**src/rtl/disp_pkg.sv**
```systemverilog
// rtl/disp_pkg.sv - shared mode encoding, blank constants and field-blank helper for the display scheduler
package disp_pkg;

  typedef enum logic [2:0] {
    MODE_TIME   = 3'd0,
    MODE_DATE   = 3'd1,
    MODE_ALARM  = 3'd2,
    MODE_SWATCH = 3'd3,
    MODE_RING   = 3'd4
  } mode_t;

  localparam logic [3:0]  BLANK_NIBBLE = 4'hF;
  localparam logic [23:0] BLANK_ALL    = 24'hFFFFFF;
  localparam logic [1:0]  FIELD_NONE   = 2'd3;

  // Force both digits of the selected two-digit field to the blank code.
  function automatic logic [23:0] blank_field(input logic [23:0] value, input logic [1:0] field);
    logic [23:0] res;
    res = value;
    case (field)
      2'd0:    res[7:0]   = {BLANK_NIBBLE, BLANK_NIBBLE};
      2'd1:    res[15:8]  = {BLANK_NIBBLE, BLANK_NIBBLE};
      2'd2:    res[23:16] = {BLANK_NIBBLE, BLANK_NIBBLE};
      default: res        = value;
    endcase
    return res;
  endfunction

endpackage

```
**src/rtl/disp_tick_gen.sv**
```systemverilog
// rtl/disp_tick_gen.sv - blink half-period counter with phase flag and saturating idle timer
module disp_tick_gen #(
  parameter int unsigned BLINK_HALF_MS   = 250,
  parameter int unsigned IDLE_TIMEOUT_MS = 10000
) (
  input  logic clk1khz,
  input  logic rst_n,
  input  logic blink_clr,
  input  logic idle_clr,
  output logic blink_phase,
  output logic idle_max
);

  localparam int unsigned BW = (BLINK_HALF_MS > 1) ? $clog2(BLINK_HALF_MS) : 1;
  localparam int unsigned IW = (IDLE_TIMEOUT_MS > 1) ? $clog2(IDLE_TIMEOUT_MS) : 1;
  localparam logic [BW-1:0] BLINK_LAST = BW'(BLINK_HALF_MS - 1);
  localparam logic [IW-1:0] IDLE_LAST  = IW'(IDLE_TIMEOUT_MS - 1);

  logic [BW-1:0] blink_cnt;
  logic [IW-1:0] idle_cnt;

  // Blink counter: restart in the visible half on clear, toggle phase at each wrap.
  always_ff @(posedge clk1khz) begin
    if (!rst_n) begin
      blink_cnt   <= '0;
      blink_phase <= 1'b1;
    end else if (blink_clr) begin
      blink_cnt   <= '0;
      blink_phase <= 1'b1;
    end else if (blink_cnt == BLINK_LAST) begin
      blink_cnt   <= '0;
      blink_phase <= ~blink_phase;
    end else begin
      blink_cnt   <= blink_cnt + BW'(1);
    end
  end

  // Idle timer: cleared on demand, otherwise counts up and holds at its last value.
  always_ff @(posedge clk1khz) begin
    if (!rst_n) begin
      idle_cnt <= '0;
    end else if (idle_clr) begin
      idle_cnt <= '0;
    end else if (idle_cnt != IDLE_LAST) begin
      idle_cnt <= idle_cnt + IW'(1);
    end
  end

  assign idle_max = (idle_cnt == IDLE_LAST);

endmodule

```
**src/rtl/disp_mode_scheduler.sv**
```systemverilog
// rtl/disp_mode_scheduler.sv - display mode FSM and dispnum mux; DISP_LEADING_ZERO_BLANK_EN blanks a zero hour-tens digit
module disp_mode_scheduler
  import disp_pkg::*;
#(
  parameter int unsigned BLINK_HALF_MS   = 250,
  parameter int unsigned IDLE_TIMEOUT_MS = 10000
) (
  input  logic        clk1khz,
  input  logic        rst_n,
  input  logic        key_mode,
  input  logic        key_activity,
  input  logic [23:0] time_bcd,
  input  logic [23:0] date_bcd,
  input  logic [23:0] alarm_bcd,
  input  logic [23:0] swatch_bcd,
  input  logic        edit_en,
  input  logic [1:0]  edit_field,
  input  logic        alarm_ring,
  output logic [23:0] dispnum,
  output logic [2:0]  mode,
  output logic        blink_phase,
  output logic        ring_ack
);

  mode_t       state, state_nxt;
  logic        key_mode_d, ring_d;
  logic [1:0]  edit_field_d;
  logic        mode_edge, ring_rise, ring_fall, ring_evt;
  logic        idle_max, timeout, idle_clr, blink_clr, ack_nxt;
  logic        edit_mode;
  logic [23:0] disp_nxt;

  assign mode_edge = key_mode & ~key_mode_d;
  assign ring_rise = alarm_ring & ~ring_d;
  assign ring_fall = ~alarm_ring & ring_d & (state == MODE_RING);
  assign ring_evt  = ring_rise | ring_fall;
  assign edit_mode = (state == MODE_TIME) || (state == MODE_ALARM);

  // A timeout only fires when nothing of higher priority or any key activity shares the cycle.
  assign timeout   = idle_max & ~key_activity & ~edit_en & ~ring_evt & ~mode_edge &
                     ((state == MODE_DATE) || (state == MODE_ALARM));
  assign idle_clr  = key_activity | mode_edge | edit_en | timeout;
  assign blink_clr = (state_nxt != state) | (edit_field != edit_field_d);
  assign ack_nxt   = ~ring_evt & mode_edge & (state == MODE_RING);
  assign mode      = state;

  // Next mode: ring edges first, then the mode key, then the idle fallback.
  always_comb begin
    state_nxt = state;
    if (ring_rise) begin
      state_nxt = MODE_RING;
    end else if (ring_fall) begin
      state_nxt = MODE_TIME;
    end else if (mode_edge) begin
      case (state)
        MODE_TIME:   state_nxt = MODE_DATE;
        MODE_DATE:   state_nxt = MODE_ALARM;
        MODE_ALARM:  state_nxt = MODE_SWATCH;
        MODE_SWATCH: state_nxt = MODE_TIME;
        default:     state_nxt = state;
      endcase
    end else if (timeout) begin
      state_nxt = MODE_TIME;
    end
  end

  // Source select, optional leading-zero blank, then edit and ring blanking.
  always_comb begin
    case (state)
      MODE_TIME, MODE_RING: disp_nxt = time_bcd;
      MODE_DATE:            disp_nxt = date_bcd;
      MODE_ALARM:           disp_nxt = alarm_bcd;
      MODE_SWATCH:          disp_nxt = swatch_bcd;
      default:              disp_nxt = BLANK_ALL;
    endcase
`ifdef DISP_LEADING_ZERO_BLANK_EN
    if ((edit_mode || (state == MODE_RING)) && (disp_nxt[23:20] == 4'h0))
      disp_nxt[23:20] = BLANK_NIBBLE;
`endif
    if (edit_en && edit_mode && (edit_field != FIELD_NONE) && !blink_phase)
      disp_nxt = blank_field(disp_nxt, edit_field);
    if ((state == MODE_RING) && !blink_phase)
      disp_nxt = BLANK_ALL;
  end

  // FSM state, edge-detect history and registered outputs.
  always_ff @(posedge clk1khz) begin
    if (!rst_n) begin
      state        <= MODE_TIME;
      key_mode_d   <= key_mode;
      ring_d       <= alarm_ring;
      edit_field_d <= edit_field;
      ring_ack     <= 1'b0;
      dispnum      <= BLANK_ALL;
    end else begin
      state        <= state_nxt;
      key_mode_d   <= key_mode;
      ring_d       <= alarm_ring;
      edit_field_d <= edit_field;
      ring_ack     <= ack_nxt;
      dispnum      <= disp_nxt;
    end
  end

  disp_tick_gen #(
    .BLINK_HALF_MS  (BLINK_HALF_MS),
    .IDLE_TIMEOUT_MS(IDLE_TIMEOUT_MS)
  ) u_tick_gen (
    .clk1khz    (clk1khz),
    .rst_n      (rst_n),
    .blink_clr  (blink_clr),
    .idle_clr   (idle_clr),
    .blink_phase(blink_phase),
    .idle_max   (idle_max)
  );

endmodule

```
**config.mk**
```make
export PLATFORM = asap7
export DESIGN_NAME = disp_mode_scheduler
export DESIGN_NICKNAME = d
export VERILOG_FILES = /design/src/rtl/disp_pkg.sv /design/src/rtl/disp_tick_gen.sv /design/src/rtl/disp_mode_scheduler.sv
export SDC_FILE = /design/constraint.sdc
export NUM_CORES = 1
export LEC_CHECK = 0
export ABC_AREA = 1
export ABC_CLOCK_PERIOD_IN_PS = 195
export BUFFER_PORTS_ARGS = -buffer_cell BUFx3_ASAP7_75t_R
export CAP_MARGIN = 20
export CORE_UTILIZATION = 40
export CORNER = BC
export DETAILED_ROUTE_END_ITERATION = 12
export PLACE_DENSITY_LB_ADDON = 0.2
export REMOVE_ABC_BUFFERS = 1
export SLEW_MARGIN = 20
export SYNTH_ARGS = -nofsm -noshare
export SYNTH_HDL_FRONTEND = slang
export SYNTH_SLANG_ARGS = --single-unit
```
**constraint.sdc**
```tcl
# times in ps, capacitances in fF
create_clock -name clk1khz -period 195 [get_ports clk1khz]
set_input_delay 29.25 -clock clk1khz [delete_from_list [all_inputs] [get_ports clk1khz]]
set_output_delay 29.25 -clock clk1khz [all_outputs]
set_load 2 [all_outputs]
```
-- Yosys cells after proc, flatten, opt, wreduce, memory -nomap -nowiden
Index checks and enable logic that the tools add are counted.
- register bits: 55
- input bits: 104
- output and inout bits: 29
- add/subtract/negate cells: 2
- equal/unequal tests: 12
- multiplexer cells: 10
- bitwise gates (word level): 25
- reduce and logical (&&, ||, !) cells: 14
- operators by type and width (kind ; number):
    24-bit case mux with 4 select lines ; 1
    24-bit 2-to-1 mux ; 1
    8-bit 2-to-1 mux ; 3
    14-bit by 1-bit adder with 14-bit output, second input constant ; 1
    14-bit == test, second input constant ; 1
    14-bit inequality test, second input constant ; 1
    3-bit 2-to-1 mux ; 4
    3-bit case mux with 4 select lines ; 1
    1-bit bitwise AND ; 11
    1-bit NOT ; 9
    8-bit by 1-bit adder with 8-bit output, second input constant ; 1
    8-bit == test, second input constant ; 1
    2-bit OR reduction ; 4
    3-bit by 2-bit == test with 1-bit output, second input constant ; 2
    1-bit bitwise OR ; 5
    1-bit logical AND ; 4
    3-bit by 1-bit == test with 1-bit output, second input constant ; 1
    3-bit == test, second input constant ; 1
    3-bit logical NOT ; 1
    3-bit inequality test ; 1
    3-bit OR reduction ; 1
    2-bit by 1-bit == test with 1-bit output, second input constant ; 1
    2-bit == test, second input constant ; 1
    2-bit logical NOT ; 1
    other kinds (4) ; 5

-- Depth between registers and ports, before layout
Gate-level depths: netlist (run 1).
- word-level depth: 15
- gate-level depth with buffers: 11
- mapped depth without buffers: 10

-- Modules after synthesis
From an unflattened synthesis (run 1), not the netlist that was laid out.
- cell total of the unflattened synthesis: 372
- area total of the unflattened synthesis: 46.335 µm²
- modules (own cells, without submodules) (module ; times used ; cells each ; area an instance (µm²) ; seq. area each (µm²)):
    disp_mode_scheduler ; 1 ; 221 ; 27.279 ; 9.331
    disp_tick_gen ; 1 ; 151 ; 19.056 ; 6.707

-- Worst setup path before layout (run 1)
OpenSTA, ideal clock, no wires.
- path type: register to register
- from: register u_tick_gen.idle_cnt[0]
- to: register u_tick_gen.blink_cnt[0]
- library setup time: 14.8 ps
- arrival time: 198.1 ps
- data required time: 180.2 ps
- slack: -17.9 ps
- cell stages (with the launch flop): 11
- path buffers: 0
- period minus slack after synthesis: 212.9 ps
- cell sequence: DFFHQNx1 NOR2x2 NAND2x1 NOR2x1 NAND2x1 NOR2x1 AOI21x1 OAI21x1 XOR2x2 NAND3x2 NOR2x1
- word-level cells in the longest chain between the ends: 13
- ends and longest elaborated chain (what ; RTL line ; RTL):
    from (decl) ; disp_tick_gen.sv:20 ; logic [IW-1:0] idle_cnt;
    from (signal assigned) ; disp_tick_gen.sv:45 ; idle_cnt <= idle_cnt + IW'(1);
    14-bit == test ; disp_tick_gen.sv:49 ; assign idle_max = (idle_cnt == IDLE_LAST);
    1-bit bitwise AND (5 in series) ; disp_mode_scheduler.sv:40 ; assign timeout = idle_max & ~key_activity & ~edit_en & ~ring_evt & ~mode_edge &
    3-bit 2-to-1 mux ; disp_mode_scheduler.sv:62 ; end else if (timeout) begin
    3-bit 2-to-1 mux ; disp_mode_scheduler.sv:54 ; end else if (mode_edge) begin
    3-bit 2-to-1 mux ; disp_mode_scheduler.sv:52 ; end else if (ring_fall) begin
    3-bit 2-to-1 mux ; disp_mode_scheduler.sv:50 ; if (ring_rise) begin
    3-bit inequality test ; disp_mode_scheduler.sv:43 ; assign blink_clr = (state_nxt != state) | (edit_field != edit_field_d);
    1-bit bitwise OR ; disp_mode_scheduler.sv:43 ;
    3-bit OR reduction (no line) ; n/a ;
    to (signal assigned) ; disp_tick_gen.sv:34 ; blink_cnt <= blink_cnt + BW'(1);
    to (decl) ; disp_tick_gen.sv:19 ; logic [BW-1:0] blink_cnt;
No other way between the ends.
A chain may end at the register's enable or synchronous reset.

-- Worst setup path in the final report (run 1)
- from: register state[0], in the netlist mode[0]
- to: register u_tick_gen.blink_cnt[1]
- word-level cells in the longest chain between the ends: 14
- elaborated cells between the ends (all ways): 20
- classes of those cells: eq/ne: 5; mux: 5; bitwise: 7; reduce/logical: 3
- ends and longest elaborated chain (what ; RTL line ; RTL):
    from (decl) ; disp_mode_scheduler.sv:25 ; mode_t state, state_nxt;
    from (signal assigned) ; disp_mode_scheduler.sv:96 ; state <= state_nxt;
    3-bit == test ; disp_mode_scheduler.sv:35 ; assign ring_fall = ~alarm_ring & ring_d & (state == MODE_RING);
    1-bit bitwise AND ; disp_mode_scheduler.sv:35 ;
    1-bit bitwise OR ; disp_mode_scheduler.sv:36 ; assign ring_evt = ring_rise | ring_fall;
    1-bit NOT ; disp_mode_scheduler.sv:40 ;
    1-bit bitwise AND (3 in series) ; disp_mode_scheduler.sv:40 ;
    3-bit 2-to-1 mux ; disp_mode_scheduler.sv:62 ;
    3-bit 2-to-1 mux ; disp_mode_scheduler.sv:54 ;
    3-bit 2-to-1 mux ; disp_mode_scheduler.sv:52 ;
    3-bit 2-to-1 mux ; disp_mode_scheduler.sv:50 ;
    3-bit inequality test * ; disp_mode_scheduler.sv:43 ;
    1-bit bitwise OR * ; disp_mode_scheduler.sv:43 ;
    3-bit OR reduction (no line) * ; n/a ;
Every way passes the cells marked *; elsewhere a longest branch is shown, timed or not.

==> results of run 1 <==
## path summary, 6_finish.rpt
| kind | to | depth (start not counted) | slack [ps] |
|---|---|---|---|
| worst max-delay path | u_tick_gen.blink_cnt[1] | 10 | -14 |
| worst min-delay path | key_mode_d | 3 | 6 |
| worst max register to register | u_tick_gen.blink_cnt[1] | 10 | -14 |
| worst min register to register | u_tick_gen.blink_cnt[0] | 2 | 52 |
## state kept, by name, summed over array words and instances (netlist names)
name / cells
ring_ack: 1
u_tick_gen.idle_cnt: 14
ring_d: 1
mode: 3
key_mode_d: 1
edit_field_d: 2
dispnum: 24
u_tick_gen.blink_cnt: 8
u_tick_gen.blink_phase: 1
## metal layers
| metal | GRT usage [%] | part of all wire (%) |
|---|---|---|
| M2 | 17.7 | 35 |
| M7 | 0 | 0 |
| M3 | 17.2 | 46 |
| M5 | 5.06 | 9.3 |
| M4 | 2.59 | 8.9 |
| M6 | 0 | 0 |
## area by class of cell
class	count	area, um2
Fill cell	590	40.3
Multi-Input combinational cell	213	23.0
Timing Repair Buffer	196	17.3
Sequential cell	55	16.1
Inverter	58	2.64
Tap cell	74	2.16
Clock buffer	8	1.11
## layout by cell type, fill, tap and decap left out, types with 3 or more instances in the layout
master and count:
AND4x1 4, AND2x2 8, AND3x1 10, AO21x1 42
AND5x1 3, OR4x1 24, AO32x1 9, NOR2x1 28
AO22x1 15, NOR2x2 4, BUFx2 15, INVx1 54
BUFx6f 5, OA21x2 7, DFFHQNx1 54, AO221x1 5
NAND2x1 17, AOI21x1 4, OAI21x1 7, BUFx3 182
XOR2x2 13
## what timing repair did
item | 4_1_cts | 5_1_grt
setup buffers | 7 | 2
hold buffers | 9 | 0
endpoints found under the setup margin | 22 | 42
cloned | 0 | 0
pin swaps | 11 | 2
gates resized for setup | 6 | 3
hold endpoints to repair | 6 | 0
## power groups by stage
stage / Clock [mW] / Combinational (mW) / Sequential [mW]
after CTS: 0.286 / 0.224 / 0.448
after global routing: 0.296 / 0.234 / 0.449
after global placement: 0 / 0.215 / 0.464
after floorplan: 0 / 0.100 / 0.465
final: 0.284 / 0.225 / 0.448
after detailed placement: 0 / 0.216 / 0.464
## per-stage QoR
stage / hold slack [ps] / total power [mW]
2_1_floorplan: 20.1 / 0.566
3_3_place_gp: 31.3 / 0.678
3_5_place_dp: 31.3 / 0.680
4_1_cts: 5.04 / 0.958
5_1_grt: 3.90 / 0.979
6_report: 5.89 / 0.956
## cell families after synthesis
family / share of synthesized area, %
buffers and inverters: 9.51
flip-flops: 37.6
AO/OA/AOI/OAI: 22.6
XOR/XNOR: 5.64
AND/OR/NAND/NOR: 24.7
## tightest hold or removal path: stages
cell and delay (ps):
BUFx2 10, BUFx3 12, BUFx2 13
==> flow_metrics.py, run 1 <==
metrics = {
    "floorplan": {
        "dieArea_um2": 152,
        "num_rows": 37,
        "core_area_um2": 102,
        "die_y_um": 12.3,
        "die_w_um": 12.3,
        "ios": 133,
        "initial_utilization_pct": 41.6,
    },
    "timing": {
        "rsz0062_at_grt": "true",
        "report.final.slew_viol_count": 0,
        "finalHoldViolations": 0,
        "timing.setup.tns_ps": -130,
        "finalSetupViolCount": 18,
        "fmax_ghz": 4.79,
        "setup_ws_ps": -13.9,
        "slew_headroom_pct": 81.4,
        "period_share_pct": 107,
        "tightest_slew_ps": 59.6,
        "fin_crit_ps": 209,
        "fin_skew_ps": 4.71,
    },
    "detailed_routing": {
        "wl_m4_um": 95,
        "vias": 3725,
        "vias_per_cell": 6.17,
        "drt_first_pass_iters": 4,
        "wl_per_cell_um": 1.76,
        "wl_m3_um": 494,
        "drtIter0Drc": 44,
        "ant_nets": 0,
        "wl_um": 1070,
        "m2_length_um": 377,
        "drc_errors": 0,
    },
    "setup_path": {
        "crit_start": "mode[0]",
        "crit_arrival_ps": 243,
        "max_stage_delay_ps": 43,
        "cp_slowest_cell": "DFFHQNx1",
        "cp_max_fo": 8,
        "critical-path-top-delay-family": "simple AND/OR/NAND/NOR gates",
        "crit_buf_inv": 2,
        "worstSetupPathType": "reg2reg",
        "cpMostUsedCell": "BUFx3",
        "cp-start-kind": "flop",
        "path_cells": "BUFx3 > AND2x4 > AND3x4 > BUFx3 > NAND2x1 > AND4x1 > OAI21x1 > NOR2x2 > NAND3x2 > NOR2x1",
        "timing.rr.start": "mode[0]",
        "crit_required_ps": 229,
        "cp-end-kind": "flop",
    },
    "cts": {
        "htreeDepth": 2,
        "cts_tree": "done",
        "cts-root-buf": "BUFx2",
        "clock_path_buffers": 2,
        "clkLatencyLatePin_ps": 44,
        "cts_made_buffers": 5,
        "cts.sinks": 55,
        "clk_pin_slew_ps": 37,
    },
    "grt": {
        "grt_overflow": 0,
        "grt_pass1_vias": 3845,
        "grt_pass1_wl_um": 1690,
        "grt_max_degree": 25,
        "grt_usage_pct": 8.64,
    },
    "logic_synthesis": {
        "synthCells": 344,
        "synth_most_common_cell": "DFFHQNx1",
        "ys_seq_elements": 55,
        "yosysTopAreaCellShare_pct": 37.6,
        "synth.top_cells.by_area": "DFFHQNx1, AO21x1, NOR2x1, OR4x1, INVx1",
        "ys.warnings.count": 1,
        "synth_cell_type_count": 30,
        "ys_seq_area_share_pct": 37.6,
        "synth_top_area_cell": "DFFHQNx1",
        "synthTopCellsByCount": "DFFHQNx1, INVx1, AO21x1",
        "netlist_area_um2": 42.6,
        "ys.flop_type": "DFFHQNx1",
        "avgSynthCellArea_um2": 0.124,
        "synthArstFlopShare_pct": 0,
    },
    "power_and_ir_drop": {
        "comb_power_share_pct": 23.5,
        "p_per_area_nw_per_um2": 15400,
        "vdd_drop_max_uv": 6230,
        "swShare_pct": 24.0,
        "p_int_mw": 0.727,
        "leakagePower_nw": 43.5,
        "p_sw_mw": 0.229,
        "seq_power_share_pct": 46.8,
        "p_clk_share_pct": 29.7,
    },
    "layout": {
        "final_area_um2": 62.2,
        "instances_no_fill": 604,
        "synthToLayoutAreaGrowth_pct": 46.0,
        "final_util_pct": 60.7,
        "drive_above_1_share_pct": 47.4,
        "diodes": 0,
        "nets": 633,
    },
    "run": {
        "cap_violations": 0,
    },
    "status": {
        "status": "complete, but fails checks",
        "violations": "negative setup slack",
    },
    "hold_path": {
        "min_from": "key_mode",
        "hp-class": "in2reg",
    },
    "placed_design": {
        "gp_congestion": 0.560,
        "io_buffers": 132,
        "dp.cells": 578,
        "placed_cell_area_um2": 59.2,
        "dpl.hpwl_um": 832,
        "dp_slack_ps": -10.5,
    },
}
No activity file was read; power rests on OpenSTA's default activity.
==> inputs of run 2 (changes only) <==
--- a/config.mk
+++ b/config.mk
@@ -11,2 +11,3 @@
 export CAP_MARGIN = 20
+export CORE_ASPECT_RATIO = 1.1
 export CORE_UTILIZATION = 40
==> constraint.sdc (replaced) <==
# times in ps, capacitances in fF
create_clock -name clk1khz -period 195 [get_ports clk1khz]
set_input_delay 0 -clock clk1khz [delete_from_list [all_inputs] [get_ports clk1khz]]
set_output_delay 0 -clock clk1khz [all_outputs]
set_load 2 [all_outputs]
==> run 2 against run 1 <==
  * The flow still finishes with violations (negative setup slack)
  * Highest routed layer unchanged
  * Global-route usage increased by 1.1 points
  * Hold slack got worse by 4.8 ps
  * Flip-flop and latch count unchanged
  * Fmax increased by 0.98%
  * Critical path type unchanged
  * Routed wire length increased by 22%
  * Final cell count increased by 26%
  * Via count increased by 22%
  * Utilization increased by 11 points
  * Critical path depth increased by 1
  * Critical endpoint unchanged
  * Power increased by 5.5%
  * Sequential power about the same
  * First-iteration DRC count increased by 27%
==> flow_metrics.py, run 2 (synthesized netlist as in run 1, its figures left out) <==
metrics = {
    "floorplan": {
        "num_rows": 39,
        "ios": 133,
        "die_y_um": 12.8,
        "core_area_um2": 103,
        "dieArea_um2": 152,
        "initial_utilization_pct": 41.4,
        "die_w_um": 11.8,
    },
    "cts": {
        "clock_path_buffers": 2,
        "cts_tree": "done",
        "htreeDepth": 2,
        "clkLatencyLatePin_ps": 46,
        "cts_made_buffers": 5,
        "cts.sinks": 55,
        "cts-root-buf": "BUFx2",
        "clk_pin_slew_ps": 40,
    },
    "layout": {
        "top_register": "dispnum",
        "nets": 787,
        "reg_top3": "dispnum: 24 flops, u_tick_gen.idle_cnt: 14 flops, u_tick_gen.blink_cnt: 8 flops",
        "final_common_cell": "BUFx3",
        "diodes": 0,
        "largest_reg_flops": 24,
        "final_util_pct": 71.4,
        "instances_no_fill": 762,
        "drive_above_1_share_pct": 59.2,
        "final_cell_mix": "BUFx3, BUFx2, INVx1",
        "synthToLayoutAreaGrowth_pct": 72.3,
    },
    "timing": {
        "finalHoldViolations": 0,
        "rsz0062_at_grt": "true",
        "report.final.slew_viol_count": 0,
        "setup_ws_ps": -11.9,
        "fmax_ghz": 4.83,
        "period_share_pct": 106,
        "slew_headroom_pct": 83.3,
        "finalSetupViolCount": 25,
        "fin_crit_ps": 207,
        "fin_skew_ps": 6.12,
        "tightest_slew_ps": 53.5,
    },
    "detailed_routing": {
        "drtIter0Drc": 56,
        "ant_nets": 0,
        "wl_um": 1300,
        "vias": 4548,
        "vias_per_cell": 5.97,
        "drt_first_pass_iters": 5,
        "wl_per_cell_um": 1.70,
        "drc_errors": 0,
    },
    "status": {
        "violations": "negative setup slack",
        "status": "complete, but fails checks",
    },
    "placed_design": {
        "dpl.hpwl_um": 839,
        "gp_congestion": 0.551,
        "io_buffers": 132,
        "dp.cells": 579,
    },
    "grt": {
        "grt_usage_pct": 9.75,
        "grt_pass1_wl_um": 1930,
        "grt_pass1_vias": 4402,
        "grt_max_degree": 25,
        "grt_overflow": 0,
    },
    "setup_path": {
        "cp-end-kind": "flop",
        "worstReg2RegEnd": "u_tick_gen.blink_cnt[1]",
        "crit_arrival_ps": 254,
        "cp_max_fo": 8,
        "timing.rr.start": "u_tick_gen.idle_cnt[0]",
        "worstSetupPathType": "reg2reg",
        "reg2reg_slack_ps": -12,
        "cp-start-kind": "flop",
        "reg2regPathDepth": 11,
        "crit_end": "u_tick_gen.blink_cnt[1]",
        "crit_required_ps": 242,
        "crit_start": "u_tick_gen.idle_cnt[0]",
    },
    "hold_path": {
        "hp-class": "in2reg",
    },
    "power_and_ir_drop": {
        "finalPower_mw": 1.01,
        "vdd_drop_max_uv": 6600,
        "leakagePower_nw": 49.7,
        "p_per_area_nw_per_um2": 13700,
    },
    "run": {
        "cap_violations": 0,
    },
}
[run 2: changes by cell type in the layout (fill, tap and decap cells not counted), sizes merged]
cell,delta
CKINVDC,+1
INV,+2
BUF,+151
[run 2: routing by layer]
layer	vias to the layer above	wire length, um	global-route usage [%]
M7	-	0	0
M6	0	0	0
M2	2311	392	18.5
M4	96	132	2.88
M3	293	666	20.8
M5	0	107	5.31
M1	1848	-	-
[run 2: repair_timing]
| action | in CTS | in global routing |
|---|---|---|
| pin swaps | 12 | 3 |
| gates cloned | 1 | 1 |
| hold buffers | 121 | 45 |
| endpoints found under the hold margin | 37 | 23 |
| setup buffers | 5 | 2 |
| gates resized for setup | 6 | 5 |
| setup endpoints to repair | 24 | 47 |
[run 2: worst max-delay path: stages (launching register included)]
cell,delay [ps]
DFFHQNx1,51
NOR2x2,13
NAND2x1,12
NOR2x1,12
NAND2x1,14
BUFx3,16
OAI21x1,8
AOI21x1,14
AND2x2,19
NOR2x2,10
NAND3x2,26
NOR2x1,11
[run 2: worst min path at each step]
stage	start	end	slack, ps	cells after the start
final	swatch_bcd[21]	dispnum[21]	1	4
after global routing	time_bcd[14]	dispnum[14]	0.1	4
after CTS	date_bcd[8]	dispnum[8]	-12	3
after detailed placement	key_mode	key_mode_d	2	1
after global placement	key_mode	key_mode_d	2	1
after floorplan	edit_field[0]	edit_field_d[0]	-9	0
[run 2: stage by stage]
stage	instance area, um2	setup TNS, ps	hold slack, ps	setup slack [ps]
4_1_cts	69.8	-95.5	-11.9	-9.40
3_3_place_gp	59.0	-68.8	2.03	-7.17
2_1_floorplan	41.2	-1845	-9.20	-66.0
5_1_grt	73.5	-359	0.0969	-19.0
6_report	73.5	-129	1.09	-11.9
3_5_place_dp	59.0	-107	2.10	-10.6
[run 2: final cells by class]
| cell class | instances | area (um2) |
|---|---|---|
| fill | 519 | 29.5 |
| timing repair buffer | 349 | 28.4 |
| multi-input combinational | 213 | 22.8 |
| sequential | 55 | 16.1 |
| inverter | 58 | 2.64 |
| tap | 78 | 2.27 |
| clock buffer | 6 | 0.802 |
| clock inverter | 2 | 0.394 |
| timing repair inverter | 1 | 0.0583 |
[run 2: where the power goes]
part           leakage [nW]  internal, mW  switching, mW  total (mW)
sequential             8.44         0.442        0.00753       0.449
combinational          40.5         0.190          0.105       0.295
clock                 0.817         0.113          0.151       0.264
total                  49.7         0.745          0.264        1.01
==> inputs of run 3 (changes only) <==
CORE_UTILIZATION = 45   (was 40)
==> run 3 against run 2 <==
  * The flow still finishes with violations (negative setup slack)
  * First-iteration DRC count grew 48%
  * Clock power is 6% lower
  * Via count decreased by 1.4%
  * Power down 3.1%
  * Highest routed layer unchanged
  * Routed wire length down 2.9%
  * Largest cell class unchanged
  * Utilization grew 5.9 points
  * Largest power group unchanged
  * Critical path type unchanged
==> flow_metrics.py, run 3 (synthesized netlist as in run 1, its figures left out) <==
metrics = {
    "setup_path": {
        "cp_max_fo": 8,
        "crit_required_ps": 229,
        "crit_arrival_ps": 242,
        "path_cells": "BUFx6f > AND2x4 > AND3x1 > AOI21x1 > INVx1 > AOI21x1 > AND2x2 > NOR2x2 > NAND3x2 > NOR2x1",
        "cp-start-kind": "flop",
        "critical-path-top-delay-family": "simple AND/OR/NAND/NOR gates",
        "cp_slowest_cell": "DFFHQNx1",
        "worstSetupPathType": "reg2reg",
        "crit_start": "mode[0]",
        "timing.rr.start": "mode[0]",
        "max_stage_delay_ps": 44,
        "crit_buf_inv": 2,
        "cpMostUsedCell": "AOI21x1",
        "cp-end-kind": "flop",
    },
    "timing": {
        "fin_skew_ps": 4.57,
        "report.final.slew_viol_count": 0,
        "fmax_ghz": 4.82,
        "finalSetupViolCount": 22,
        "period_share_pct": 106,
        "tightest_slew_ps": 53.0,
        "setup_ws_ps": -12.7,
        "timing.setup.tns_ps": -134,
        "fin_crit_ps": 208,
        "rsz0062_at_grt": "true",
        "holdWs_ps": 0.127,
        "slew_headroom_pct": 83.4,
        "finalHoldViolations": 0,
    },
    "detailed_routing": {
        "wl_per_cell_um": 1.73,
        "wl_um": 1260,
        "ant_nets": 0,
        "drt_first_pass_iters": 4,
        "drc_errors": 0,
        "vias_per_cell": 6.14,
        "vias": 4484,
        "drtIter0Drc": 83,
    },
    "layout": {
        "final_util_pct": 77.3,
        "fillCellCount": 432,
        "final_common_cell": "BUFx3",
        "reg_top3": "dispnum: 24 flops, u_tick_gen.idle_cnt: 14 flops, u_tick_gen.blink_cnt: 8 flops",
        "final_cell_mix": "BUFx3, BUFx2, INVx1, DFFHQNx1, AO21x1",
        "nets": 760,
        "synthToLayoutAreaGrowth_pct": 67.3,
        "largest_reg_flops": 24,
        "diodes": 0,
        "top_register": "dispnum",
        "final_area_um2": 71.3,
        "drive_above_1_share_pct": 57.9,
    },
    "hold_path": {
        "hp-class": "in2reg",
        "min_from": "swatch_bcd[14]",
    },
    "grt": {
        "grt_max_degree": 26,
        "grt_pass1_wl_um": 1950,
        "grt_overflow": 0,
        "grt_pass1_vias": 4504,
        "grt_usage_pct": 11.0,
    },
    "floorplan": {
        "die_w_um": 11.3,
        "dieArea_um2": 138,
        "num_rows": 37,
        "ios": 133,
        "die_y_um": 12.2,
        "initial_utilization_pct": 46.2,
        "core_area_um2": 92.2,
    },
    "cts": {
        "cts-root-buf": "BUFx2",
        "cts_tree": "done",
        "cts.sinks": 55,
        "clock_path_buffers": 2,
        "clkLatencyLatePin_ps": 44,
        "clk_pin_slew_ps": 37,
        "htreeDepth": 2,
        "cts_made_buffers": 5,
    },
    "placed_design": {
        "gp_congestion": 0.549,
        "io_buffers": 132,
        "placed_cell_area_um2": 58.8,
        "dpl.hpwl_um": 860,
    },
    "run": {
        "cap_violations": 0,
    },
    "power_and_ir_drop": {
        "p_per_area_nw_per_um2": 13700,
        "vdd_drop_max_uv": 6310,
        "leakagePower_nw": 48.9,
        "finalPower_mw": 0.978,
    },
    "status": {
        "violations": "negative setup slack",
        "status": "complete, but fails checks",
    },
}
[run 3: cell types whose count changed in the layout (fill, tap and decap cells not counted), sizes merged]
cell     previous run  this run
BUF               355       328
CKINVDC             1         0
[run 3: path summary, 6_finish.rpt]
kind,end,slack [ps],cells after the start
hold / removal,dispnum[14],0.1,4
setup reg to reg,u_tick_gen.blink_cnt[5],-13,10
hold reg to reg,u_tick_gen.blink_cnt[0],50,2
setup / recovery,u_tick_gen.blink_cnt[5],-13,10
[run 3: stage by stage]
| step | setup WS [ps] | std cells |
|---|---|---|
| after CTS | -9.73 | 705 |
| after floorplan | -66.0 | 326 |
| after global routing | -21.9 | 730 |
| final | -12.7 | 730 |
| after global placement | -7.86 | 573 |
| after detailed placement | -10.8 | 573 |
[run 3: cell type report]
type | count | area, um2 | area share (%)
tap | 74 | 2.16 | 3.03
timing repair inverter | 1 | 0.0729 | 0.102
clock inverter | 1 | 0.0729 | 0.102
inverter | 58 | 2.65 | 3.72
multi-input combinational | 213 | 23.0 | 32.2
timing repair buffer | 322 | 26.5 | 37.2
sequential | 55 | 16.1 | 22.5
clock buffer | 6 | 0.802 | 1.12
[run 3: timing repair]
action | 4_1_cts | 5_1_grt
resized for setup | 6 | 10
pin swaps | 9 | 8
endpoints found under the setup margin | 34 | 46
gates cloned | 1 | 0
hold endpoints to repair | 32 | 20
hold buffers | 118 | 22
setup buffers | 6 | 3
[run 3: layer usage]
| layer | part of all wire, % | vias to the layer above | track usage, % | wire [um] |
|---|---|---|---|---|
| M1 | - | 1793 | - | - |
| M2 | 31 | 2299 | 20.8 | 385 |
| M3 | 51 | 299 | 23.6 | 644 |
| M4 | 9.6 | 93 | 2.83 | 121 |
| M5 | 8.6 | 0 | 6.06 | 109 |
| M6 | 0 | 0 | 0 | 0 |
| M7 | 0 | - | 0 | 0 |
[run 3: where the power goes]
part / total [mW] / leakage, nW / internal, mW / switching (mW)
Sequential: 0.449 / 8.44 / 0.442 / 0.00762
Clock: 0.247 / 0.723 / 0.107 / 0.140
Combinational: 0.281 / 39.7 / 0.179 / 0.102
[run 3: worst register-to-register path: stages (launching register included)]
cell and delay, ps:
DFFHQNx1 44, BUFx6f 17, AND2x4 15, AND3x1 23, AOI21x1 14, INVx1 11
AOI21x1 11, AND2x2 20, NOR2x2 11, NAND3x2 17, NOR2x1 13
